$ cat src/rtl/eth_axi_pkg.sv
// ---------------------------------------------------------------------------
// eth_axi_pkg
// Shared types for the AXI Ethernet Lite transaction serializer:
//   - write/read FSM state encodings
//   - AXI response codes
//   - default AXI4 request/response structs (4-bit ID, 32-bit addr/data)
// No ports (package).
// ---------------------------------------------------------------------------
package eth_axi_pkg;

    localparam int unsigned ID_W   = 4;
    localparam int unsigned ADDR_W = 32;
    localparam int unsigned DATA_W = 32;
    localparam int unsigned USER_W = 1;

    typedef enum logic [1:0] {W_IDLE, W_DATA, W_RESP} wr_state_e;
    typedef enum logic       {R_IDLE, R_BUSY}         rd_state_e;

    localparam logic [1:0] RESP_OKAY   = 2'b00;
    localparam logic [1:0] RESP_SLVERR = 2'b10;

    typedef struct packed {
        logic [ID_W-1:0]   id;
        logic [ADDR_W-1:0] addr;
        logic [7:0]        len;
        logic [2:0]        size;
        logic [1:0]        burst;
        logic [2:0]        prot;
        logic [USER_W-1:0] user;
    } eth_ax_chan_t;

    typedef struct packed {
        logic [DATA_W-1:0]   data;
        logic [DATA_W/8-1:0] strb;
        logic                last;
        logic [USER_W-1:0]   user;
    } eth_w_chan_t;

    typedef struct packed {
        logic [ID_W-1:0]   id;
        logic [1:0]        resp;
        logic [USER_W-1:0] user;
    } eth_b_chan_t;

    typedef struct packed {
        logic [ID_W-1:0]   id;
        logic [DATA_W-1:0] data;
        logic [1:0]        resp;
        logic              last;
        logic [USER_W-1:0] user;
    } eth_r_chan_t;

    typedef struct packed {
        eth_ax_chan_t aw;
        logic         aw_valid;
        eth_w_chan_t  w;
        logic         w_valid;
        logic         b_ready;
        eth_ax_chan_t ar;
        logic         ar_valid;
        logic         r_ready;
    } eth_axi_req_t;

    typedef struct packed {
        logic        aw_ready;
        logic        ar_ready;
        logic        w_ready;
        logic        b_valid;
        eth_b_chan_t b;
        logic        r_valid;
        eth_r_chan_t r;
    } eth_axi_rsp_t;

endpackage

$ cat src/rtl/eth_axi_txn_serializer_watchdog.sv
// ---------------------------------------------------------------------------
// eth_axi_watchdog
// Per-direction hang detector. The counter clears when a transaction starts
// or makes progress, and counts while the transaction is active. `fire` is
// a single-cycle pulse when the count reaches Limit-1 without progress; the
// owning FSM aborts on it, which drops `active` and ends the pulse.
// Ports:
//   clk_i, rst_i  clock, synchronous active-high reset
//   start         transaction accepted this cycle
//   active        transaction waiting on the IP
//   progress      handshake on the awaited channel this cycle
//   fire          timeout pulse
// ---------------------------------------------------------------------------
module eth_axi_watchdog #(
    parameter int unsigned Limit = 1024
) (
    input  logic clk_i,
    input  logic rst_i,
    input  logic start,
    input  logic active,
    input  logic progress,
    output logic fire
);

    localparam int unsigned CntW = (Limit > 2) ? $clog2(Limit) : 1;
    localparam logic [CntW-1:0] LastCount = CntW'(Limit - 1);

    logic [CntW-1:0] count_reg;

    always_ff @(posedge clk_i) begin
        if (rst_i || start || progress) begin
            count_reg <= '0;
        end else if (active && (count_reg != LastCount)) begin
            count_reg <= count_reg + 1'b1;
        end
    end

    assign fire = active && !progress && !start && (count_reg == LastCount);

endmodule

$ cat src/rtl/eth_axi_txn_serializer.sv
// ---------------------------------------------------------------------------
// eth_axi_txn_serializer
// AXI4 stage in front of the Xilinx AXI Ethernet Lite slave. Allows one
// write and one read in flight (independently), latches AW/AR IDs and
// echoes them on B/R, forces IDs toward the IP to 0, zeroes user fields
// toward the SoC and masks addresses into the IP window.
// Optional watchdog (macro ETH_AXI_TIMEOUT_EN): hung transactions are
// completed with SLVERR and late IP responses are drained.
// Ports:
//   clk_i, rst_i   clock, synchronous active-high reset
//   slv_req_i/o    request from / response to the CDC
//   mst_req_o/i    request to / response from the Ethernet IP
//   wr_busy_o      write in flight
//   rd_busy_o      read in flight
//   timeout_o      one-cycle watchdog pulse (0 without the macro)
// ---------------------------------------------------------------------------
module eth_axi_txn_serializer
    import eth_axi_pkg::*;
#(
    parameter type         axi_req_t     = eth_axi_req_t,
    parameter type         axi_rsp_t     = eth_axi_rsp_t,
    parameter int unsigned IdWidth       = 4,
    parameter logic [31:0] AddrMask      = 32'h0000_1FFF,
    parameter int unsigned TimeoutCycles = 1024
) (
    input  logic     clk_i,
    input  logic     rst_i,
    input  axi_req_t slv_req_i,
    output axi_rsp_t slv_rsp_o,
    output axi_req_t mst_req_o,
    input  axi_rsp_t mst_rsp_i,
    output logic     wr_busy_o,
    output logic     rd_busy_o,
    output logic     timeout_o
);

    wr_state_e            wr_state_reg;
    rd_state_e            rd_state_reg;
    logic [IdWidth-1:0]   wr_id_reg, rd_id_reg;
    logic                 b_held_reg;      // B captured from the IP (early or forced error)
    logic [1:0]           b_resp_reg;
    logic                 wr_sink_reg;     // aborted write: swallow remaining W beats
    logic                 wr_drain_reg;    // aborted write: IP still owes a B
    logic                 rd_abort_reg;    // aborted read: emit synthetic SLVERR beat
    logic                 rd_drain_reg;    // aborted read: IP may still send R beats
    logic                 wr_fire, rd_fire;
    logic                 aw_hs, w_hs, slv_b_hs, mst_b_hs, ar_hs, slv_r_hs, mst_r_hs;

    always_comb begin
        mst_req_o          = slv_req_i;
        mst_req_o.aw.id    = '0;
        mst_req_o.aw.addr  = slv_req_i.aw.addr & AddrMask;
        mst_req_o.ar.id    = '0;
        mst_req_o.ar.addr  = slv_req_i.ar.addr & AddrMask;
        mst_req_o.aw_valid = (wr_state_reg == W_IDLE) && slv_req_i.aw_valid;
        mst_req_o.w_valid  = (wr_state_reg == W_DATA) && !wr_sink_reg && slv_req_i.w_valid;
        // Early B is taken while data is still flowing; the pass-through
        // path is used only when nothing is held.
        mst_req_o.b_ready  = wr_drain_reg
                          || ((wr_state_reg == W_DATA) && !b_held_reg)
                          || ((wr_state_reg == W_RESP) && !b_held_reg && slv_req_i.b_ready);
        mst_req_o.ar_valid = (rd_state_reg == R_IDLE) && slv_req_i.ar_valid;
        mst_req_o.r_ready  = rd_drain_reg
                          || ((rd_state_reg == R_BUSY) && !rd_abort_reg && slv_req_i.r_ready);

        slv_rsp_o          = '0;
        slv_rsp_o.aw_ready = (wr_state_reg == W_IDLE) && mst_rsp_i.aw_ready;
        slv_rsp_o.w_ready  = (wr_state_reg == W_DATA) && (wr_sink_reg || mst_rsp_i.w_ready);
        slv_rsp_o.b_valid  = (wr_state_reg == W_RESP)
                          && (b_held_reg || (mst_rsp_i.b_valid && !wr_drain_reg));
        slv_rsp_o.b.id     = wr_id_reg;
        slv_rsp_o.b.resp   = b_held_reg ? b_resp_reg : mst_rsp_i.b.resp;
        slv_rsp_o.ar_ready = (rd_state_reg == R_IDLE) && mst_rsp_i.ar_ready;
        slv_rsp_o.r_valid  = (rd_state_reg == R_BUSY)
                          && (rd_abort_reg || (mst_rsp_i.r_valid && !rd_drain_reg));
        slv_rsp_o.r.id     = rd_id_reg;
        slv_rsp_o.r.data   = rd_abort_reg ? '0 : mst_rsp_i.r.data;
        slv_rsp_o.r.resp   = rd_abort_reg ? RESP_SLVERR : mst_rsp_i.r.resp;
        slv_rsp_o.r.last   = rd_abort_reg || mst_rsp_i.r.last;
    end

    assign aw_hs    = slv_req_i.aw_valid && slv_rsp_o.aw_ready;
    assign w_hs     = slv_req_i.w_valid  && slv_rsp_o.w_ready;
    assign slv_b_hs = slv_rsp_o.b_valid  && slv_req_i.b_ready;
    assign mst_b_hs = mst_rsp_i.b_valid  && mst_req_o.b_ready;
    assign ar_hs    = slv_req_i.ar_valid && slv_rsp_o.ar_ready;
    assign slv_r_hs = slv_rsp_o.r_valid  && slv_req_i.r_ready;
    assign mst_r_hs = mst_rsp_i.r_valid  && mst_req_o.r_ready;

    always_ff @(posedge clk_i) begin
        if (rst_i) begin
            wr_state_reg <= W_IDLE;
            wr_id_reg    <= '0;
            b_held_reg   <= 1'b0;
            b_resp_reg   <= RESP_OKAY;
            wr_sink_reg  <= 1'b0;
            wr_drain_reg <= 1'b0;
        end else begin
            if (wr_drain_reg && mst_b_hs) wr_drain_reg <= 1'b0;
            case (wr_state_reg)
                W_IDLE: if (aw_hs) begin
                    wr_id_reg    <= slv_req_i.aw.id;
                    wr_state_reg <= W_DATA;
                end
                W_DATA: begin
                    if (mst_b_hs && !wr_drain_reg) begin
                        b_held_reg <= 1'b1;
                        b_resp_reg <= mst_rsp_i.b.resp;
                    end
                    if (wr_fire) begin
                        wr_sink_reg  <= 1'b1;
                        b_held_reg   <= 1'b1;
                        b_resp_reg   <= RESP_SLVERR;
                        wr_drain_reg <= !(b_held_reg || (mst_b_hs && !wr_drain_reg));
                    end
                    if (w_hs && slv_req_i.w.last) wr_state_reg <= W_RESP;
                end
                W_RESP: begin
                    if (wr_fire) begin
                        b_held_reg   <= 1'b1;
                        b_resp_reg   <= RESP_SLVERR;
                        wr_drain_reg <= 1'b1;
                    end
                    if (slv_b_hs) begin
                        wr_state_reg <= W_IDLE;
                        b_held_reg   <= 1'b0;
                        wr_sink_reg  <= 1'b0;
                    end
                end
                default: wr_state_reg <= W_IDLE;
            endcase
        end
    end

    always_ff @(posedge clk_i) begin
        if (rst_i) begin
            rd_state_reg <= R_IDLE;
            rd_id_reg    <= '0;
            rd_abort_reg <= 1'b0;
            rd_drain_reg <= 1'b0;
        end else begin
            if (rd_drain_reg && mst_r_hs && mst_rsp_i.r.last) rd_drain_reg <= 1'b0;
            case (rd_state_reg)
                R_IDLE: if (ar_hs) begin
                    rd_id_reg    <= slv_req_i.ar.id;
                    rd_state_reg <= R_BUSY;
                end
                R_BUSY: begin
                    if (rd_fire) begin
                        rd_abort_reg <= 1'b1;
                        rd_drain_reg <= 1'b1;
                    end
                    if (slv_r_hs && slv_rsp_o.r.last) begin
                        rd_state_reg <= R_IDLE;
                        rd_abort_reg <= 1'b0;
                    end
                end
                default: rd_state_reg <= R_IDLE;
            endcase
        end
    end

`ifdef ETH_AXI_TIMEOUT_EN
    logic wr_wd_active, rd_wd_active;
    assign wr_wd_active = ((wr_state_reg == W_DATA) && !wr_sink_reg)
                       || ((wr_state_reg == W_RESP) && !b_held_reg);
    assign rd_wd_active = (rd_state_reg == R_BUSY) && !rd_abort_reg;

    eth_axi_watchdog #(.Limit(TimeoutCycles)) u_wr_wd (
        .clk_i    (clk_i),
        .rst_i    (rst_i),
        .start    (aw_hs),
        .active   (wr_wd_active),
        .progress (w_hs || mst_b_hs),
        .fire     (wr_fire)
    );

    eth_axi_watchdog #(.Limit(TimeoutCycles)) u_rd_wd (
        .clk_i    (clk_i),
        .rst_i    (rst_i),
        .start    (ar_hs),
        .active   (rd_wd_active),
        .progress (slv_r_hs),
        .fire     (rd_fire)
    );

    assign timeout_o = wr_fire || rd_fire;
`else
    logic unused_cfg;
    assign unused_cfg = (TimeoutCycles >= 2);
    assign wr_fire    = 1'b0;
    assign rd_fire    = 1'b0;
    assign timeout_o  = 1'b0;
`endif

    assign wr_busy_o = (wr_state_reg != W_IDLE);
    assign rd_busy_o = (rd_state_reg != R_IDLE);

    // The IP's ID and user fields carry no meaning here.
    logic unused_rsp;
    assign unused_rsp = ^{mst_rsp_i.b.id, mst_rsp_i.b.user, mst_rsp_i.r.id, mst_rsp_i.r.user};

endmodule

$ cat config.mk
export PLATFORM = asap7
export DESIGN_NAME = eth_axi_txn_serializer
export DESIGN_NICKNAME = d
export VERILOG_FILES = /design/src/rtl/eth_axi_pkg.sv /design/src/rtl/eth_axi_txn_serializer_watchdog.sv /design/src/rtl/eth_axi_txn_serializer.sv
export SDC_FILE = /design/constraint.sdc
export NUM_CORES = 1
export LEC_CHECK = 0
export ABC_CLOCK_PERIOD_IN_PS = 190
export BUFFER_PORTS_ARGS = -buffer_cell BUFx2_ASAP7_75t_R
export CELL_PAD_IN_SITES_DETAIL_PLACEMENT = 1
export CELL_PAD_IN_SITES_GLOBAL_PLACEMENT = 2
export CORE_ASPECT_RATIO = 0.5
export CORE_UTILIZATION = 10
export CORNER = BC
export DETAILED_ROUTE_END_ITERATION = 10
export GPL_ROUTABILITY_DRIVEN = 0
export PLACE_DENSITY_LB_ADDON = 0.1
export SETUP_SLACK_MARGIN = 30.0
export SYNTH_ARGS = -nofsm -noshare
export SYNTH_HDL_FRONTEND = slang
export SYNTH_SLANG_ARGS = --single-unit
$ cat constraint.sdc
# times in ps, capacitances in fF
create_clock -name clk_i -period 190 [get_ports clk_i]
set_input_delay 9.5 -clock clk_i [delete_from_list [all_inputs] [get_ports clk_i]]
set_output_delay 9.5 -clock clk_i [all_outputs]
set_load 2 [all_outputs]
$ cat asap7_excerpts/config.mk
# Excerpt of asap7/config.mk
# A value set with ?= is a default, which the design's own settings replace.
export DONT_USE_CELLS          = *x1p*_ASAP7* *xp*_ASAP7*
export DONT_USE_CELLS          += SDF* ICG*
export MIN_ROUTING_LAYER       ?= M2
export MIN_CLK_ROUTING_LAYER   ?= M4
export MAX_ROUTING_LAYER       ?= M7
$ cat asap7_excerpts/tech.lef
# Excerpt of asap7/lef/asap7_tech_1x_201209.lef
LAYER M1
  TYPE ROUTING ;
  DIRECTION VERTICAL ;
  PITCH 0.036 ;
  WIDTH 0.018 ;
END M1
LAYER M2
  TYPE ROUTING ;
  DIRECTION HORIZONTAL ;
  WIDTH 0.018 ;
  PITCH 0.045 0.036 ;
END M2
LAYER M3
  TYPE ROUTING ;
  DIRECTION VERTICAL ;
  PITCH 0.036 ;
  WIDTH 0.018 ;
END M3
LAYER M4
  TYPE ROUTING ;
  DIRECTION HORIZONTAL ;
  PITCH 0.048 ;
  WIDTH 0.024 ;
END M4
LAYER M5
  TYPE ROUTING ;
  DIRECTION VERTICAL ;
  PITCH 0.048 ;
  WIDTH 0.024 ;
END M5
LAYER M6
  TYPE ROUTING ;
  DIRECTION HORIZONTAL ;
  PITCH 0.064 ;
  WIDTH 0.032 ;
END M6
LAYER M7
  TYPE ROUTING ;
  DIRECTION VERTICAL ;
  PITCH 0.064 ;
  WIDTH 0.032 ;
  TYPE ROUTING ;
  DIRECTION VERTICAL ;
END M7
# Excerpt of asap7/lef/asap7sc7p5t_28_R_1x_220121a.lef
SITE asap7sc7p5t
  CLASS CORE ;
  SIZE 0.054 BY 0.270 ;
END asap7sc7p5t
$ cat asap7_excerpts/setRC.tcl
# Excerpt of asap7/setRC.tcl
# kohm/um and fF/um, for estimates until the routed wires are extracted.
set_layer_rc -layer M2 -resistance 4.62311E-02 -capacitance 1.84542E-01
set_layer_rc -layer M3 -resistance 3.63251E-02 -capacitance 1.53955E-01
set_layer_rc -layer M4 -resistance 2.03083E-02 -capacitance 1.89434E-01
set_layer_rc -layer M5 -resistance 1.93005E-02 -capacitance 1.71593E-01
set_layer_rc -layer M6 -resistance 1.18619E-02 -capacitance 1.76146E-01
set_layer_rc -layer M7 -resistance 1.25311E-02 -capacitance 1.47030E-01
set_wire_rc -signal -resistance 3.23151E-02 -capacitance 1.73323E-01
set_wire_rc -clock -resistance 5.13971E-02 -capacitance 1.44549E-01
$ cat asap7_excerpts/cells.lib
/* Excerpt of the cell library that the flow read, with its values unchanged. It holds, for a
   selection of cell families, the type with the most total area after synthesis of the first run.
   It also covers part of the worst setup path after layout of the first run. Delay tables are given
   for some arcs of that path, cut to the rows and columns near its slews and loads. Units and
   nominal conditions, the same in each file, are given once. Everything else is left out. */
/* asap7/lib/NLDM/asap7sc7p5t_AO_RVT_FF_nldm_211120.lib.gz */
library (asap7sc7p5t_AO_RVT_FF_nldm_211120) {
  delay_model : table_lookup;
  capacitive_load_unit (1,ff);
  leakage_power_unit : "1pW";
  time_unit : "1ps";
  voltage_unit : "1V";
  input_threshold_pct_fall : 50;
  input_threshold_pct_rise : 50;
  nom_temperature : 0;
  nom_voltage : 0.77;
  output_threshold_pct_fall : 50;
  output_threshold_pct_rise : 50;
  slew_lower_threshold_pct_fall : 10;
  slew_lower_threshold_pct_rise : 10;
  slew_upper_threshold_pct_fall : 90;
  slew_upper_threshold_pct_rise : 90;
  operating_conditions (PVT_0P77V_0C) {
    process : 1;
    temperature : 0;
    voltage : 0.77;
  }
  cell (AO21x1_ASAP7_75t_R) {
    area : 0.08748;
    leakage_power () {
      value : 82.0151;
    }
    pin (Y) {
      direction : output;
      function : "(A1 * A2) + (B)";
      max_capacitance : 46.08;
    }
    pin (A1) {
      direction : input;
      capacitance : 0.620008;
      rise_capacitance : 0.620008;
      fall_capacitance : 0.611597;
    }
    pin (A2) {
      direction : input;
      capacitance : 0.634173;
      rise_capacitance : 0.634173;
      fall_capacitance : 0.634001;
    }
    pin (B) {
      direction : input;
      capacitance : 0.634463;
      rise_capacitance : 0.626818;
      fall_capacitance : 0.634463;
    }
  }
}
/* asap7/lib/NLDM/asap7sc7p5t_INVBUF_RVT_FF_nldm_220122.lib.gz */
library (asap7sc7p5t_INVBUF_RVT_FF_nldm_211120) {
  lu_table_template (delay_template_7x7_x1) {
    variable_1 : input_net_transition;
    variable_2 : total_output_net_capacitance;
  }
  cell (BUFx2_ASAP7_75t_R) {
    area : 0.0729;
    leakage_power () {
      value : 86.9786;
    }
    pin (Y) {
      direction : output;
      function : "A";
      max_capacitance : 92.16;
    }
    pin (A) {
      direction : input;
      capacitance : 0.577042;
      rise_capacitance : 0.577042;
      fall_capacitance : 0.576706;
    }
  }
  cell (BUFx3_ASAP7_75t_R) {
    area : 0.08748;
    pin (Y) {
      direction : output;
      function : "A";
      max_capacitance : 92.16;
      timing () {
        related_pin : "A";
        timing_sense : positive_unate;
        timing_type : combinational;
        cell_rise (delay_template_7x7_x1) {
          index_1 ("5, 10");
          index_2 ("1.44, 2.88");
          values ( \
            "11.5991, 13.2707", \
            "13.1278, 14.7776" \
          );
        }
      }
    }
    pin (A) {
      direction : input;
      capacitance : 0.693513;
      rise_capacitance : 0.693366;
      fall_capacitance : 0.693513;
    }
  }
  cell (INVx5_ASAP7_75t_R) {
    area : 0.10206;
    pin (Y) {
      direction : output;
      function : "!A";
      max_capacitance : 184.32;
      timing () {
        related_pin : "A";
        timing_sense : negative_unate;
        timing_type : combinational;
        cell_rise (delay_template_7x7_x1) {
          index_1 ("20, 40");
          index_2 ("2.88, 5.76");
          values ( \
            "7.76345, 10.3755", \
            "10.2751, 13.7184" \
          );
        }
      }
    }
    pin (A) {
      direction : input;
      capacitance : 3.22842;
      rise_capacitance : 3.22842;
      fall_capacitance : 3.22213;
    }
  }
}
/* asap7/lib/NLDM/asap7sc7p5t_OA_RVT_FF_nldm_211120.lib.gz */
library (asap7sc7p5t_OA_RVT_FF_nldm_211120) {
  lu_table_template (delay_template_7x7_x1) {
    variable_1 : input_net_transition;
    variable_2 : total_output_net_capacitance;
  }
  cell (OA211x2_ASAP7_75t_R) {
    area : 0.11664;
    leakage_power () {
      value : 109.87;
    }
    pin (Y) {
      direction : output;
      function : "(A1 * B * C) + (A2 * B * C)";
      max_capacitance : 92.16;
    }
    pin (A1) {
      direction : input;
      capacitance : 0.541166;
      rise_capacitance : 0.536639;
      fall_capacitance : 0.541166;
    }
    pin (A2) {
      direction : input;
      capacitance : 0.570419;
      rise_capacitance : 0.570067;
      fall_capacitance : 0.570419;
    }
    pin (B) {
      direction : input;
      capacitance : 0.437017;
      rise_capacitance : 0.437017;
      fall_capacitance : 0.430291;
    }
    pin (C) {
      direction : input;
      capacitance : 0.447261;
      rise_capacitance : 0.447261;
      fall_capacitance : 0.439142;
    }
  }
  cell (OA21x2_ASAP7_75t_R) {
    area : 0.10206;
    pin (Y) {
      direction : output;
      function : "(A1 * B) + (A2 * B)";
      max_capacitance : 92.16;
      timing () {
        related_pin : "A2";
        timing_sense : positive_unate;
        timing_type : combinational;
        cell_rise (delay_template_7x7_x1) {
          index_1 ("5, 10, 20");
          index_2 ("1.44, 2.88, 5.76");
          values ( \
            "15.2143, 17.7537, 22.1247", \
            "16.5926, 19.1316, 23.4977", \
            "19.3188, 21.8512, 26.2193" \
          );
        }
      }
    }
    pin (A1) {
      direction : input;
      capacitance : 0.618357;
      rise_capacitance : 0.61012;
      fall_capacitance : 0.618357;
    }
    pin (A2) {
      direction : input;
      capacitance : 0.64849;
      rise_capacitance : 0.64849;
      fall_capacitance : 0.648421;
    }
    pin (B) {
      direction : input;
      capacitance : 0.636321;
      rise_capacitance : 0.636321;
      fall_capacitance : 0.629252;
    }
  }
}
/* asap7/lib/NLDM/asap7sc7p5t_SIMPLE_RVT_FF_nldm_211120.lib.gz */
library (asap7sc7p5t_SIMPLE_RVT_FF_nldm_250407) {
  lu_table_template (delay_template_7x7) {
    variable_1 : input_net_transition;
    variable_2 : total_output_net_capacitance;
  }
  cell (AND3x1_ASAP7_75t_R) {
    area : 0.08748;
    cell_leakage_power : 64.4823;
    leakage_power () {
      value : 64.4823;
    }
    pin (Y) {
      direction : output;
      function : "(A * B * C)";
      max_capacitance : 46.08;
    }
    pin (A) {
      direction : input;
      capacitance : 0.653322;
      rise_capacitance : 0.652422;
      fall_capacitance : 0.653322;
    }
    pin (B) {
      direction : input;
      capacitance : 0.612447;
      rise_capacitance : 0.612447;
      fall_capacitance : 0.601276;
    }
    pin (C) {
      direction : input;
      capacitance : 0.645417;
      rise_capacitance : 0.645417;
      fall_capacitance : 0.633478;
    }
  }
  cell (AND3x4_ASAP7_75t_R) {
    area : 0.20412;
    pin (Y) {
      direction : output;
      function : "(A * B * C)";
      max_capacitance : 184.32;
      timing () {
        related_pin : "A";
        timing_sense : positive_unate;
        timing_type : combinational;
        cell_rise (delay_template_7x7) {
          index_1 ("5, 10, 20");
          index_2 ("2.88, 5.76, 11.52");
          values ( \
            "18.9065, 21.8589, 26.7602", \
            "20.2761, 23.2272, 28.1232", \
            "23.0439, 25.983, 30.875" \
          );
        }
      }
    }
    pin (A) {
      direction : input;
      capacitance : 1.08526;
      rise_capacitance : 1.08323;
      fall_capacitance : 1.08526;
    }
    pin (B) {
      direction : input;
      capacitance : 1.04071;
      rise_capacitance : 1.04071;
      fall_capacitance : 1.00843;
    }
    pin (C) {
      direction : input;
      capacitance : 1.07619;
      rise_capacitance : 1.07619;
      fall_capacitance : 1.0428;
    }
  }
}
/* asap7/lib/NLDM/asap7sc7p5t_SEQ_RVT_FF_nldm_220123.lib */
library (asap7sc7p5t_SEQ_RVT_FF_nldm_220123) {
  lu_table_template (delay_template_7x7) {
    variable_1 : input_net_transition;
    variable_2 : total_output_net_capacitance;
  }
  cell (DFFHQNx1_ASAP7_75t_R) {
    area : 0.2916;
    leakage_power () {
      value : 150.698;
    }
    pin (QN) {
      direction : output;
      function : "IQN";
      max_capacitance : 46.08;
    }
    pin (CLK) {
      direction : input;
      capacitance : 0.52201;
      rise_capacitance : 0.517449;
      fall_capacitance : 0.52201;
    }
    pin (D) {
      direction : input;
      capacitance : 0.62135;
      rise_capacitance : 0.62135;
      fall_capacitance : 0.619256;
    }
    ff (IQN,IQNN) {
      clocked_on : "CLK";
      next_state : "!D";
    }
  }
  cell (DFFHQNx2_ASAP7_75t_R) {
    area : 0.30618;
    pin (QN) {
      direction : output;
      function : "IQN";
      max_capacitance : 92.16;
      timing () {
        related_pin : "CLK";
        timing_sense : non_unate;
        timing_type : rising_edge;
        cell_fall (delay_template_7x7) {
          index_1 ("5, 10, 20");
          index_2 ("5.76, 11.52, 23.04");
          values ( \
            "50.5164, 60.307, 76.102", \
            "52.0612, 61.8517, 77.669", \
            "54.794, 64.5851, 80.403" \
          );
        }
      }
    }
    pin (CLK) {
      direction : input;
      capacitance : 0.521959;
      rise_capacitance : 0.517415;
      fall_capacitance : 0.521959;
    }
    pin (D) {
      direction : input;
      capacitance : 0.621553;
      rise_capacitance : 0.621553;
      fall_capacitance : 0.619432;
    }
    ff (IQN,IQNN) {
      clocked_on : "CLK";
      next_state : "!D";
    }
  }
}
# Yosys cells after proc, flatten, opt, wreduce, memory -nomap -nowiden
# Cells that the tools add are included.
[word_totals]
register_bits = 15
out_inout_bits = 204
elab_cells = 64
[classes]
n_eq_ne = 6
n_mux = 14
reduce_logical = 36
n_bitwise = 1
[ops]
columns = ["op", "n"]
rows = [
  ["$mux W32", 1],
  ["$logic_and A1 B1 Y1", 21],
  ["$mux W2", 5],
  ["$reduce_and A2 Y1", 4],
  ["$pmux W2 S3", 1],
  ["$reduce_and A3 Y1", 2],
  ["$mux W1", 5],
  ["$logic_or A1 B1 Y1", 4],
  ["$ne A2 B1 Y1 const B", 2],
  ["$ne A2 B2 Y1 const B", 2],
  ["$pmux W1 S2", 2],
  ["$reduce_bool A2 Y1", 2],
  ["$eq A2 B1 Y1 const B", 1],
  ["$eq A2 B2 Y1 const B", 1],
  ["$logic_not A1 Y1", 2],
  ["$logic_not A2 Y1", 1],
  ["$not A1 Y1", 1],
]

# Depth between registers and ports, before layout
# Gate-level depths: netlist of the first run.
[depth]
ltp_word = 7
depth_mapped = 5

# Least setup slack after synthesis of the first run
# OpenSTA, ideal clock, no wires.
[synth_timing]
kind = "reg-to-reg"
start = "register b_held_reg"
end = "register b_resp_reg[0]"
arrival_time_ps = 125.9
period_less_slack_ps = 141.1
slack_ps = 48.9
required_ps = 174.8
n_path_buf = 0
setup_ps = 15.2
path_stages_with_launch = 5
path_cell_list = "DFFHQNx1 INVx2 OR4x2 NAND2x1 OA211x2"
[synth_via]
elab_chain_cells = 6
elab_cells_between_ends = 7
classes_between = "reduce/logical: 7"
[synth_lines]
columns = ["element", "line", "source"]
rows = [
  ["from (decl)", "eth_axi_txn_serializer.sv:40", "logic b_held_reg;"],
  ["from (signal assigned)", "eth_axi_txn_serializer.sv:94", "b_held_reg <= 1'b0;"],
  ["from (signal assigned)", "eth_axi_txn_serializer.sv:107", "b_held_reg <= 1'b1;"],
  ["from (signal assigned)", "eth_axi_txn_serializer.sv:112", "b_held_reg <= 1'b1;"],
  ["$logic_not A1 Y1 *", "eth_axi_txn_serializer.sv:60, eth_axi_txn_serializer.sv:61", ""],
  ["$logic_and A1 B1 Y1 (2 in series)", "eth_axi_txn_serializer.sv:61", "|| ((wr_state_reg == W_RESP) && !b_held_reg && slv_req_i.b_ready);"],
  ["$logic_or A1 B1 Y1 *", "eth_axi_txn_serializer.sv:61", ""],
  ["$logic_and A1 B1 Y1 *", "eth_axi_txn_serializer.sv:85", "assign mst_b_hs = mst_rsp_i.b_valid && mst_req_o.b_ready;"],
  ["$reduce_and A2 Y1 (no line) *", "n/a", ""],
  ["to (signal assigned)", "eth_axi_txn_serializer.sv:108", "b_resp_reg <= mst_rsp_i.b.resp;"],
  ["to (decl)", "eth_axi_txn_serializer.sv:41", "logic [1:0] b_resp_reg;"],
]
# Every way passes the cells marked *; elsewhere a longest branch is shown, timed or not.
# A chain may end at the register's enable or synchronous reset.

# Cells and area after synthesis of the first run, for the excerpt's cell types
[synth_cells_by_type]
columns = ["cell", "n", "total_area_um2"]
rows = [
  ["BUFx2", 183, 13.341],
  ["DFFHQNx1", 14, 4.082],
  ["OA211x2", 11, 1.283],
  ["AND3x1", 9, 0.787],
  ["AO21x1", 8, 0.700],
  ["OA21x2", 4, 0.408],
  ["INVx5", 1, 0.102],
  ["other types (13)", 37, 3.164],
  ["total", 267, 23.867],
]

# Cell delays on the worst setup path of the routed design of the first run
# With extracted wires. A load is pins plus wire; the timer also models wire resistance, so a delay can differ from the table's value at that load.
[layout_path_start]
kind = "reg-to-output"
launch_clk_at_ps = 32.9
[layout_path_arcs]
columns = ["cell", "pins", "edge_in_out", "wire_delay_in_ps", "input_slew_ps", "load_cap_fF", "arc_delay_ps", "t_out_ps"]
rows = [
  ["DFFHQNx2", "CLK to QN", "rise to fall", 0.0, 9.9, 6.99, 53.6, 86.6],
  ["INVx5", "A to Y", "fall to rise", 0.9, 33.2, 3.10, 9.6, 97.1],
  ["AND3x4", "A to Y", "rise to rise", 0.3, 11.5, 1.89, 19.6, 117.0],
  ["OA21x2", "A2 to Y", "rise to rise", 0.1, 8.7, 1.02, 15.5, 132.6],
  ["BUFx3", "A to Y", "rise to rise", 0.1, 7.8, 2.19, 13.2, 146.0],
]
[layout_path_end]
arrival_time_ps = 146.2
required_ps = 180.5
slack_ps = 34.3

==> results of run 1 <==
-- logic make-up after synthesis --
| kind of cell | synth area share (%) |
|---|---|
| buffers and inverters | 60.5 |
| flip-flops | 17.1 |
| AND/OR/NAND/NOR | 9.53 |
| other | 0.183 |
| AO/OA/AOI/OAI | 12.7 |
-- repair_timing --
item | CTS | global route
cloned | 0 | 0
setup endpoints to repair | 2 | 2
hold buffers | 11 | 0
gates resized for setup | 4 | 2
endpoints found under the hold margin | 13 | 0
pin swaps | 0 | 0
setup buffers | 5 | 1
-- power groups by stage --
stage / Sequential [mW] / Clock (mW) / Combinational [mW]
finish: 0.130 / 0.113 / 0.124
global route: 0.131 / 0.120 / 0.132
CTS: 0.131 / 0.116 / 0.124
detailed placement: 0.133 / 0 / 0.111
global placement: 0.133 / 0 / 0.112
floorplan: 0.131 / 0 / 0.189
-- critical path: stages (launching register included) --
cell and delay [ps]:
DFFHQNx2 54, INVx5 10, AND3x4 20, OA21x2 15, BUFx3 13
-- layout make-up --
type                    count  area share, %
inverters                  14           3.46
multi-input cells          52           26.9
flip-flops and latches     14           20.2
tie cells                  49           10.6
clock buffers               3           2.59
well taps                  80           11.5
repair buffers             66           24.7
-- cell usage in the layout (no fill, tap or decap), types with 2 or more instances in the layout --
| cell | synthesis | routed |
|---|---|---|
| AO21x1 | 8 | 8 |
| TIELOx1 | 1 | 49 |
| INVx1 | 12 | 11 |
| OA211x2 | 11 | 11 |
| OA21x2 | 4 | 4 |
| AOI221x1 | 2 | 2 |
| OAI21x1 | 2 | 2 |
| BUFx2 | 183 | 57 |
| NAND2x1 | 7 | 7 |
| AND3x1 | 9 | 7 |
| INVx2 | 1 | 2 |
| DFFHQNx1 | 14 | 13 |
| BUFx8 | 0 | 3 |
| BUFx3 | 0 | 8 |
| AND2x2 | 5 | 5 |
-- metal layers --
metal	routed length (um)	vias to the layer above	part of all wire [%]	global-route usage (%)
M1	-	467	-	-
M2	146	558	25	2.77
M3	233	132	39	3.96
M4	65	222	11	0.910
M5	105	86	18	1.62
M6	41	0	6.9	1.74
M7	0	-	0	0
-- cells in the mapped netlist, types with 2 or more instances --
cell and n:
AND2x2 5, AND3x1 9, AO21x1 8, AOI221x1 2, BUFx2 183, BUFx6f 2, DFFHQNx1 14, INVx1 12
NAND2x1 7, OA211x2 11, OA21x2 4, OAI21x1 2
-- worst paths after layout --
check             startpoint  cells after the start            end
max reg2reg       b_held_reg                      4  b_resp_reg[0]
min                    rst_i                      3      rd_busy_o
min reg2reg       b_held_reg                      1     b_held_reg
max          wr_state_reg[1]                      4  mst_req_o[55]
==> results.yml, run 1 <==
synthesis:
  synth.distinct_cells: 20
  synthFlopType: "DFFHQNx1"
  yosys.area.top_type: "BUFx2"
  yosysTopAreaCellShare_pct: 55.9
  synthCells: 267
  synth_area_per_cell_um2: 0.0894
  ys_async_sr_fraction_pct: 0
  netlist_area_um2: 23.9
  synthTopCellsByArea: "BUFx2 56%, DFFHQNx1 17%, OA211x2 5.4%"
  ys_seq_area_share_pct: 17.1
  yosysWarnings: 1
  synth-seq-cells: 14
clocking:
  cts_tree: "built"
  numCtsBuffers: 3
  cts-root-buf: "BUFx8"
  clock-sinks: 14
  h-tree-depth: 1
  insertion_delay_ps: 33
  clockBufferDepth: 2
  clk_pin_slew_ps: 10
drt:
  wl_um: 592
  remaining_drc_errors: 0
  vias_per_cell: 5.27
  vias: 1465
  drt-initial-drc-count: 10
  wire_per_inst_um: 2.13
  ant_nets: 0
  drt_first_pass_iters: 4
finish:
  instances_no_fill: 278
  stdcell_area_um2: 20.2
  finalNetCount: 403
  synthToLayoutAreaGrowth_pct: -15.2
  regArea_um2: 4.10
  antenna_cells: 0
  drive_gt1_share_pct: 49.0
  nFillCells: 991
  final_core_util_pct: 8.59
  multi_input_area_um2: 5.44
timing:
  max_freq_mhz: 6420
  finalHoldViolCount: 0
  slew_viol_final: 0
  tightest_slew_ps: 52.8
  rsz0062_at_grt: "no"
  setup_tns_ps: 0
  setup_ws_ps: 34.3
  whs_ps: 2.29
  setup_violations: 0
  period_minus_slack_ps: 156
  slew_headroom_pct: 83.5
  clock_skew_ps: 0.568
  post-route-period-util_pct: 82.0
worst_setup_path:
  start_kind: "register"
  r2r_setup_slack_ps: 47
  end_kind: "output port"
  crit_fanout: 5
  worstSetupPathType: "reg2out"
  worst_ep_arrival_time_ps: 146
  cp_data_required_time_ps: 181
power_and_ir_drop:
  finalPower_mw: 0.368
  intPower_mw: 0.255
  comb_power_share_pct: 33.8
  switching_share_pct: 30.7
  vdd_drop_max_v: 0.00320
  power_frac_seq_pct: 35.4
  p_sw_mw: 0.113
  cellLeakagePower_nw: 10.8
  pwr-share-clk_pct: 30.8
  power_density_nw_per_um2: 18200
placed_design:
  placed_cell_area_um2: 18.2
  place.port_buffers: 47
  dp_slack_ps: 38.8
  place_hpwl_um: 494
  dp_cells: 258
grt:
  grt_pass1_wl_um: 772
  grt_pass1_vias: 1548
  gr-usage-all-layers_pct: 2.07
  grt_max_degree: 12
  overflow: 0
die:
  die_area_um2: 308
  start_util_pct: 10.1
  die_x_um: 23.8
  io_pins: 407
  die_h_um: 12.9
  core_um2: 236
  row_count: 40
flow_run:
  cap_violations: 0
hold_path:
  hold_path_class: "in2reg"
outcome:
  outcome: "finished, final reports clean"
(Power assumes the default switching activity.)
==> inputs of run 2 (changes only) <==
--- a/config.mk
+++ b/config.mk
@@ -5,7 +5,7 @@
 export SDC_FILE = /design/constraint.sdc
 export NUM_CORES = 1
 export LEC_CHECK = 0
-export ABC_CLOCK_PERIOD_IN_PS = 190
+export ABC_CLOCK_PERIOD_IN_PS = 140
 export BUFFER_PORTS_ARGS = -buffer_cell BUFx2_ASAP7_75t_R
 export CELL_PAD_IN_SITES_DETAIL_PLACEMENT = 1
 export CELL_PAD_IN_SITES_GLOBAL_PLACEMENT = 2
==> constraint.sdc (replaced) <==
# times in ps, capacitances in fF
create_clock -name clk_i -period 140 [get_ports clk_i]
set_input_delay 7 -clock clk_i [delete_from_list [all_inputs] [get_ports clk_i]]
set_output_delay 7 -clock clk_i [all_outputs]
set_load 2 [all_outputs]
==> run 2 against run 1 <==
The flow now finishes with violations (negative setup slack); largest power group is now combinational logic; setup slack worse by 55 ps; die area unchanged; highest routed layer unchanged; critical path type unchanged; power up 50%.
==> results.yml, run 2 (synthesis results as in run 1) <==
outcome:
  outcome: "finished, violations left"
  violations: "negative setup slack"
die:
  start_util_pct: 10.1
  die_x_um: 23.8
  die_area_um2: 308
  io_pins: 407
  core_um2: 236
  row_count: 40
  die_h_um: 12.9
drt:
  wire_per_inst_um: 2.04
  wl_um: 597
  drt-initial-drc-count: 24
  vias: 1529
  remaining_drc_errors: 0
  drt_first_pass_iters: 2
  vias_per_cell: 5.24
  ant_nets: 0
finish:
  synthToLayoutAreaGrowth_pct: -5.62
  layout_commonest_cell: "TIELOx1"
  mostFrequentLayoutCells: "49 x TIELOx1, 47 x BUFx2, 22 x BUFx3, 12 x DFFHQNx1, 11 x OA211x2"
  final_core_util_pct: 9.56
  antenna_cells: 0
  nFillCells: 1018
  finalNetCount: 416
  drive_gt1_share_pct: 54.7
hold_path:
  whs_path_depth: 4
  hold_path_class: "in2reg"
  whs_endpoint: "b_held_reg"
  hold_start: "mst_rsp_i[48]"
timing:
  tightest_slew_ps: 55.2
  setup_ws_ps: -21.0
  setup_violations: 12
  slew_viol_final: 0
  clock_skew_ps: 0.831
  post-route-period-util_pct: 115
  setup_tns_ps: -109
  finalHoldViolCount: 0
  whs_ps: 5.20
  slew_headroom_pct: 82.7
  rsz0062_at_grt: "yes"
  period_minus_slack_ps: 161
  max_freq_mhz: 6210
power_and_ir_drop:
  p_sw_mw: 0.166
  switching_share_pct: 29.9
  power_density_nw_per_um2: 24600
  intPower_mw: 0.388
  pwr-share-clk_pct: 31.6
  comb_power_share_pct: 36.5
  vdd_drop_max_v: 0.00640
  cellLeakagePower_nw: 13.8
  power_frac_seq_pct: 31.9
clocking:
  numCtsBuffers: 3
  clk_pin_slew_ps: 11
  cts-root-buf: "BUFx8"
  clockBufferDepth: 2
  insertion_delay_ps: 33
  clock-sinks: 14
  cts_tree: "built"
  h-tree-depth: 1
worst_setup_path:
  worstPathCellList: "INVx5, BUFx6f, AND3x1, OA21x2, BUFx3"
  start_kind: "register"
  worstSetupPathType: "reg2out"
  crit_slowest_cell: "DFFHQNx2"
  cp_data_required_time_ps: 133
  max_stage_delay_ps: 50
  crit_start: "wr_state_reg[1]"
  ff2ff_path_depth: 5
  r2r_end: "b_resp_reg[0]"
  r2r_setup_slack_ps: -1
  crit_fanout: 3
  rr_startpoint: "wr_state_reg[1]"
  end_kind: "output port"
  worst_ep_arrival_time_ps: 154
grt:
  grt_pass1_wl_um: 802
  overflow: 0
  grt_max_degree: 12
  gr-usage-all-layers_pct: 2.13
  busiest_layer: "M3"
  grt_pass1_vias: 1553
  grt_use_m4_pct: 0.708
  use_m2_pct: 3.22
  m3_usage_pct: 4.18
flow_run:
  cap_violations: 0
placed_design:
  place_hpwl_um: 492
  place.port_buffers: 47
run 2: changes by cell type in the layout (fill, tap and decap cells not counted), sizes merged:
cell and change:
BUF +14
run 2: stage by stage:
stage          std cells  instance area [um2]  power (mW)  setup WS (ps)
2_1_floorplan        315                 26.1       0.436         -0.748
6_report             292                 22.5       0.553          -21.0
3_5_place_dp         263                 18.7       0.340          -6.69
3_3_place_gp         263                 18.7       0.341          -6.37
5_1_grt              292                 22.5       0.580          -25.4
4_1_cts              290                 22.3       0.560          -23.0
run 2: power by group through the flow:
stage | logic, mW | clock network (mW) | registers (mW)
global route | 0.214 | 0.188 | 0.177
CTS | 0.202 | 0.182 | 0.176
global placement | 0.160 | 0 | 0.181
finish | 0.202 | 0.175 | 0.176
floorplan | 0.258 | 0 | 0.178
detailed placement | 0.159 | 0 | 0.181
run 2: timing repair:
item	4_1_cts	5_1_grt
resized for setup	37	3
pin swaps	11	6
setup endpoints to repair	28	28
setup buffers	10	2
hold buffers	13	0
endpoints found under the hold margin	13	0
run 2: final cells by class:
type	instances	area [um2]	area share, %
well taps	80	2.33	10.4
clock buffers	4	0.642	2.85
inverters	14	0.714	3.17
tie cells	49	2.14	9.51
flip-flops and latches	14	4.11	18.3
repair buffers	79	6.81	30.2
multi-input cells	52	5.77	25.6
run 2: worst max path at each step:
stage / to / cells after the start / slack, ps
detailed placement: wr_id_reg[0] / 3 / -7
global placement: wr_id_reg[0] / 3 / -6
global route: mst_req_o[55] / 5 / -25
CTS: mst_req_o[55] / 5 / -23
finish: mst_req_o[55] / 5 / -21
floorplan: b_resp_reg[0] / 4 / -0.7
run 2: worst max-delay path, delay by kind of cell (launching register included):
family / cells / cell delay, ps
buf+inv: 3 / 33
simple gates: 1 / 19
flops: 1 / 50
compound gates: 1 / 17
run 2: routing by layer:
metal,vias up,share of wire (%),routed length (um)
M7,-,0,0
M6,0,5.9,35
M5,88,15,89
M4,217,9.4,56
M3,136,42,249
M2,594,28,165
M1,494,-,-
==> inputs of run 3 (changes only) <==
--- a/config.mk
+++ b/config.mk
@@ -12,10 +12,13 @@
 export CORE_ASPECT_RATIO = 0.5
 export CORE_UTILIZATION = 10
 export CORNER = BC
+export CTS_BUF_LIST = BUFx2_ASAP7_75t_R
 export DETAILED_ROUTE_END_ITERATION = 10
 export GPL_ROUTABILITY_DRIVEN = 0
 export PLACE_DENSITY_LB_ADDON = 0.1
 export SETUP_SLACK_MARGIN = 30.0
+export SLEW_MARGIN = 20
 export SYNTH_ARGS = -nofsm -noshare
 export SYNTH_HDL_FRONTEND = slang
 export SYNTH_SLANG_ARGS = --single-unit
+export TNS_END_PERCENT = 5
==> run 3 against run 2 <==
The flow still finishes with violations (negative setup slack); global-route usage barely moved; setup slack lost 6.3 ps; clock power is 49% lower; non-clock buffer count down 4; via count fell by 1.5%; combinational power fell by 6%; clock skew is 1.7 ps higher; largest cell class unchanged.
==> results.yml, run 3 (synthesis results as in run 1) <==
power_and_ir_drop:
  pwr-share-clk_pct: 19.8
  p_sw_mw: 0.159
  cellLeakagePower_nw: 12.4
  switching_share_pct: 35.1
  vdd_drop_max_v: 0.00198
  intPower_mw: 0.295
  power_density_nw_per_um2: 21200
  comb_power_share_pct: 41.8
  power_frac_seq_pct: 38.4
timing:
  slew_viol_final: 0
  rsz0062_at_grt: "yes"
  setup_violations: 11
  clock_skew_ps: 2.53
  period_minus_slack_ps: 167
  setup_tns_ps: -138
  post-route-period-util_pct: 120
  tightest_slew_ps: 51.3
  setup_ws_ps: -27.3
  finalHoldViolCount: 0
  max_freq_mhz: 5980
  slew_headroom_pct: 84.0
grt:
  grt_pass1_wl_um: 811
  overflow: 0
  grt_max_degree: 12
  grt_pass1_vias: 1557
  gr-usage-all-layers_pct: 2.16
worst_setup_path:
  max_stage_delay_ps: 57
  crit_slowest_cell: "DFFHQNx2"
  end_kind: "output port"
  worstSetupPathType: "reg2out"
  crit_fanout: 4
  worst_ep_arrival_time_ps: 160
  cp_data_required_time_ps: 133
  worstPathCellList: "INVx5, BUFx6f, AND3x1, OA21x2, BUFx3"
  start_kind: "register"
finish:
  layout_commonest_cell: "TIELOx1"
  multi_input_area_um2: 5.55
  finalNetCount: 412
  regArea_um2: 4.11
  drive_gt1_share_pct: 52.4
  antenna_cells: 0
  mostFrequentLayoutCells: "49 x TIELOx1, 48 x BUFx2, 23 x BUFx3, 12 x DFFHQNx1, 11 x OA211x2"
  synthToLayoutAreaGrowth_pct: -10.4
  nFillCells: 993
die:
  row_count: 40
  io_pins: 407
  die_x_um: 23.8
  start_util_pct: 10.1
  die_h_um: 12.9
  die_area_um2: 308
  core_um2: 236
outcome:
  outcome: "finished, violations left"
  violations: "negative setup slack"
clocking:
  cts_tree: "built"
  clockBufferDepth: 2
  clock-sinks: 14
  clk_pin_slew_ps: 22
  h-tree-depth: 1
  cts-root-buf: "BUFx2"
  numCtsBuffers: 3
  insertion_delay_ps: 33
drt:
  wire_per_inst_um: 2.08
  wl_m2_um: 153
  dr_wl_m4_um: 64
  ant_nets: 0
  drt_first_pass_iters: 2
  wl_m3_um: 230
  remaining_drc_errors: 0
  vias_per_cell: 5.23
  drt-initial-drc-count: 7
  vias: 1506
  wl_um: 599
placed_design:
  place_hpwl_um: 508
  dp_slack_ps: -5.39
  place.port_buffers: 47
hold_path:
  hold_path_class: "in2reg"
flow_run:
  cap_violations: 0
run 3: stage by stage:
| step | instances | instance area, um2 | utilization (%) | power (mW) | hold slack (ps) |
|---|---|---|---|---|---|
| after floorplan | 315 | 26.0 | - | 0.434 | 3.32 |
| final | 288 | 21.4 | 9.07 | 0.454 | 1.19 |
| after CTS | 285 | 20.7 | 8.81 | 0.453 | 0.384 |
| after global placement | 264 | 18.7 | 7.93 | 0.340 | 14.0 |
| after global routing | 288 | 21.4 | 9.07 | 0.478 | 2.04 |
| after detailed placement | 264 | 18.7 | 7.93 | 0.339 | 14.0 |
run 3: worst paths after layout:
path / startpoint / endpoint / slack (ps) / cells past startpoint
worst min-delay path: mst_rsp_i[48] / b_held_reg / 1 / 4
worst max-delay path: wr_state_reg[1] / mst_req_o[55] / -27 / 5
worst max register to register: wr_state_reg[1] / b_resp_reg[1] / -7 / 5
worst min register to register: b_held_reg / b_held_reg / 55 / 2
run 3: cell type report:
cell class                 count  area share [%]
tap                           80            10.9
tie                           49            10.0
sequential                    14            19.2
inverter                      14            3.41
multi-input combinational     52            26.0
clock inverter                 1           0.273
timing repair buffer          75            29.1
clock buffer                   3            1.02
run 3: power by group through the flow:
stage	Sequential [mW]	Combinational (mW)	Clock [mW]
6_report	0.174	0.190	0.0897
5_1_grt	0.175	0.202	0.101
4_1_cts	0.174	0.182	0.0961
3_5_place_dp	0.181	0.158	0
3_3_place_gp	0.181	0.160	0
2_1_floorplan	0.178	0.256	0
run 3: metal layers:
| metal | track usage (%) | share of wire (%) | up-vias |
|---|---|---|---|
| M1 | - | - | 486 |
| M2 | 3.28 | 26 | 577 |
| M3 | 3.94 | 38 | 138 |
| M4 | 0.847 | 11 | 211 |
| M5 | 1.45 | 17 | 94 |
| M6 | 2.04 | 8.3 | 0 |
| M7 | 0 | 0 | - |
run 3: repair_timing:
action                                 4_1_cts  5_1_grt
setup endpoints to repair                   27       33
endpoints found under the hold margin       13        0
resized for setup                           22       13
setup buffers                                4        3
pin swaps                                    6        3
hold buffers                                13        0
run 3: critical path: cells and delay by family, from the launching register on:
family          cells  cell delay [ps]
simple gates        1               19
buf+inv             3               33
flops               1               57
compound gates      1               17
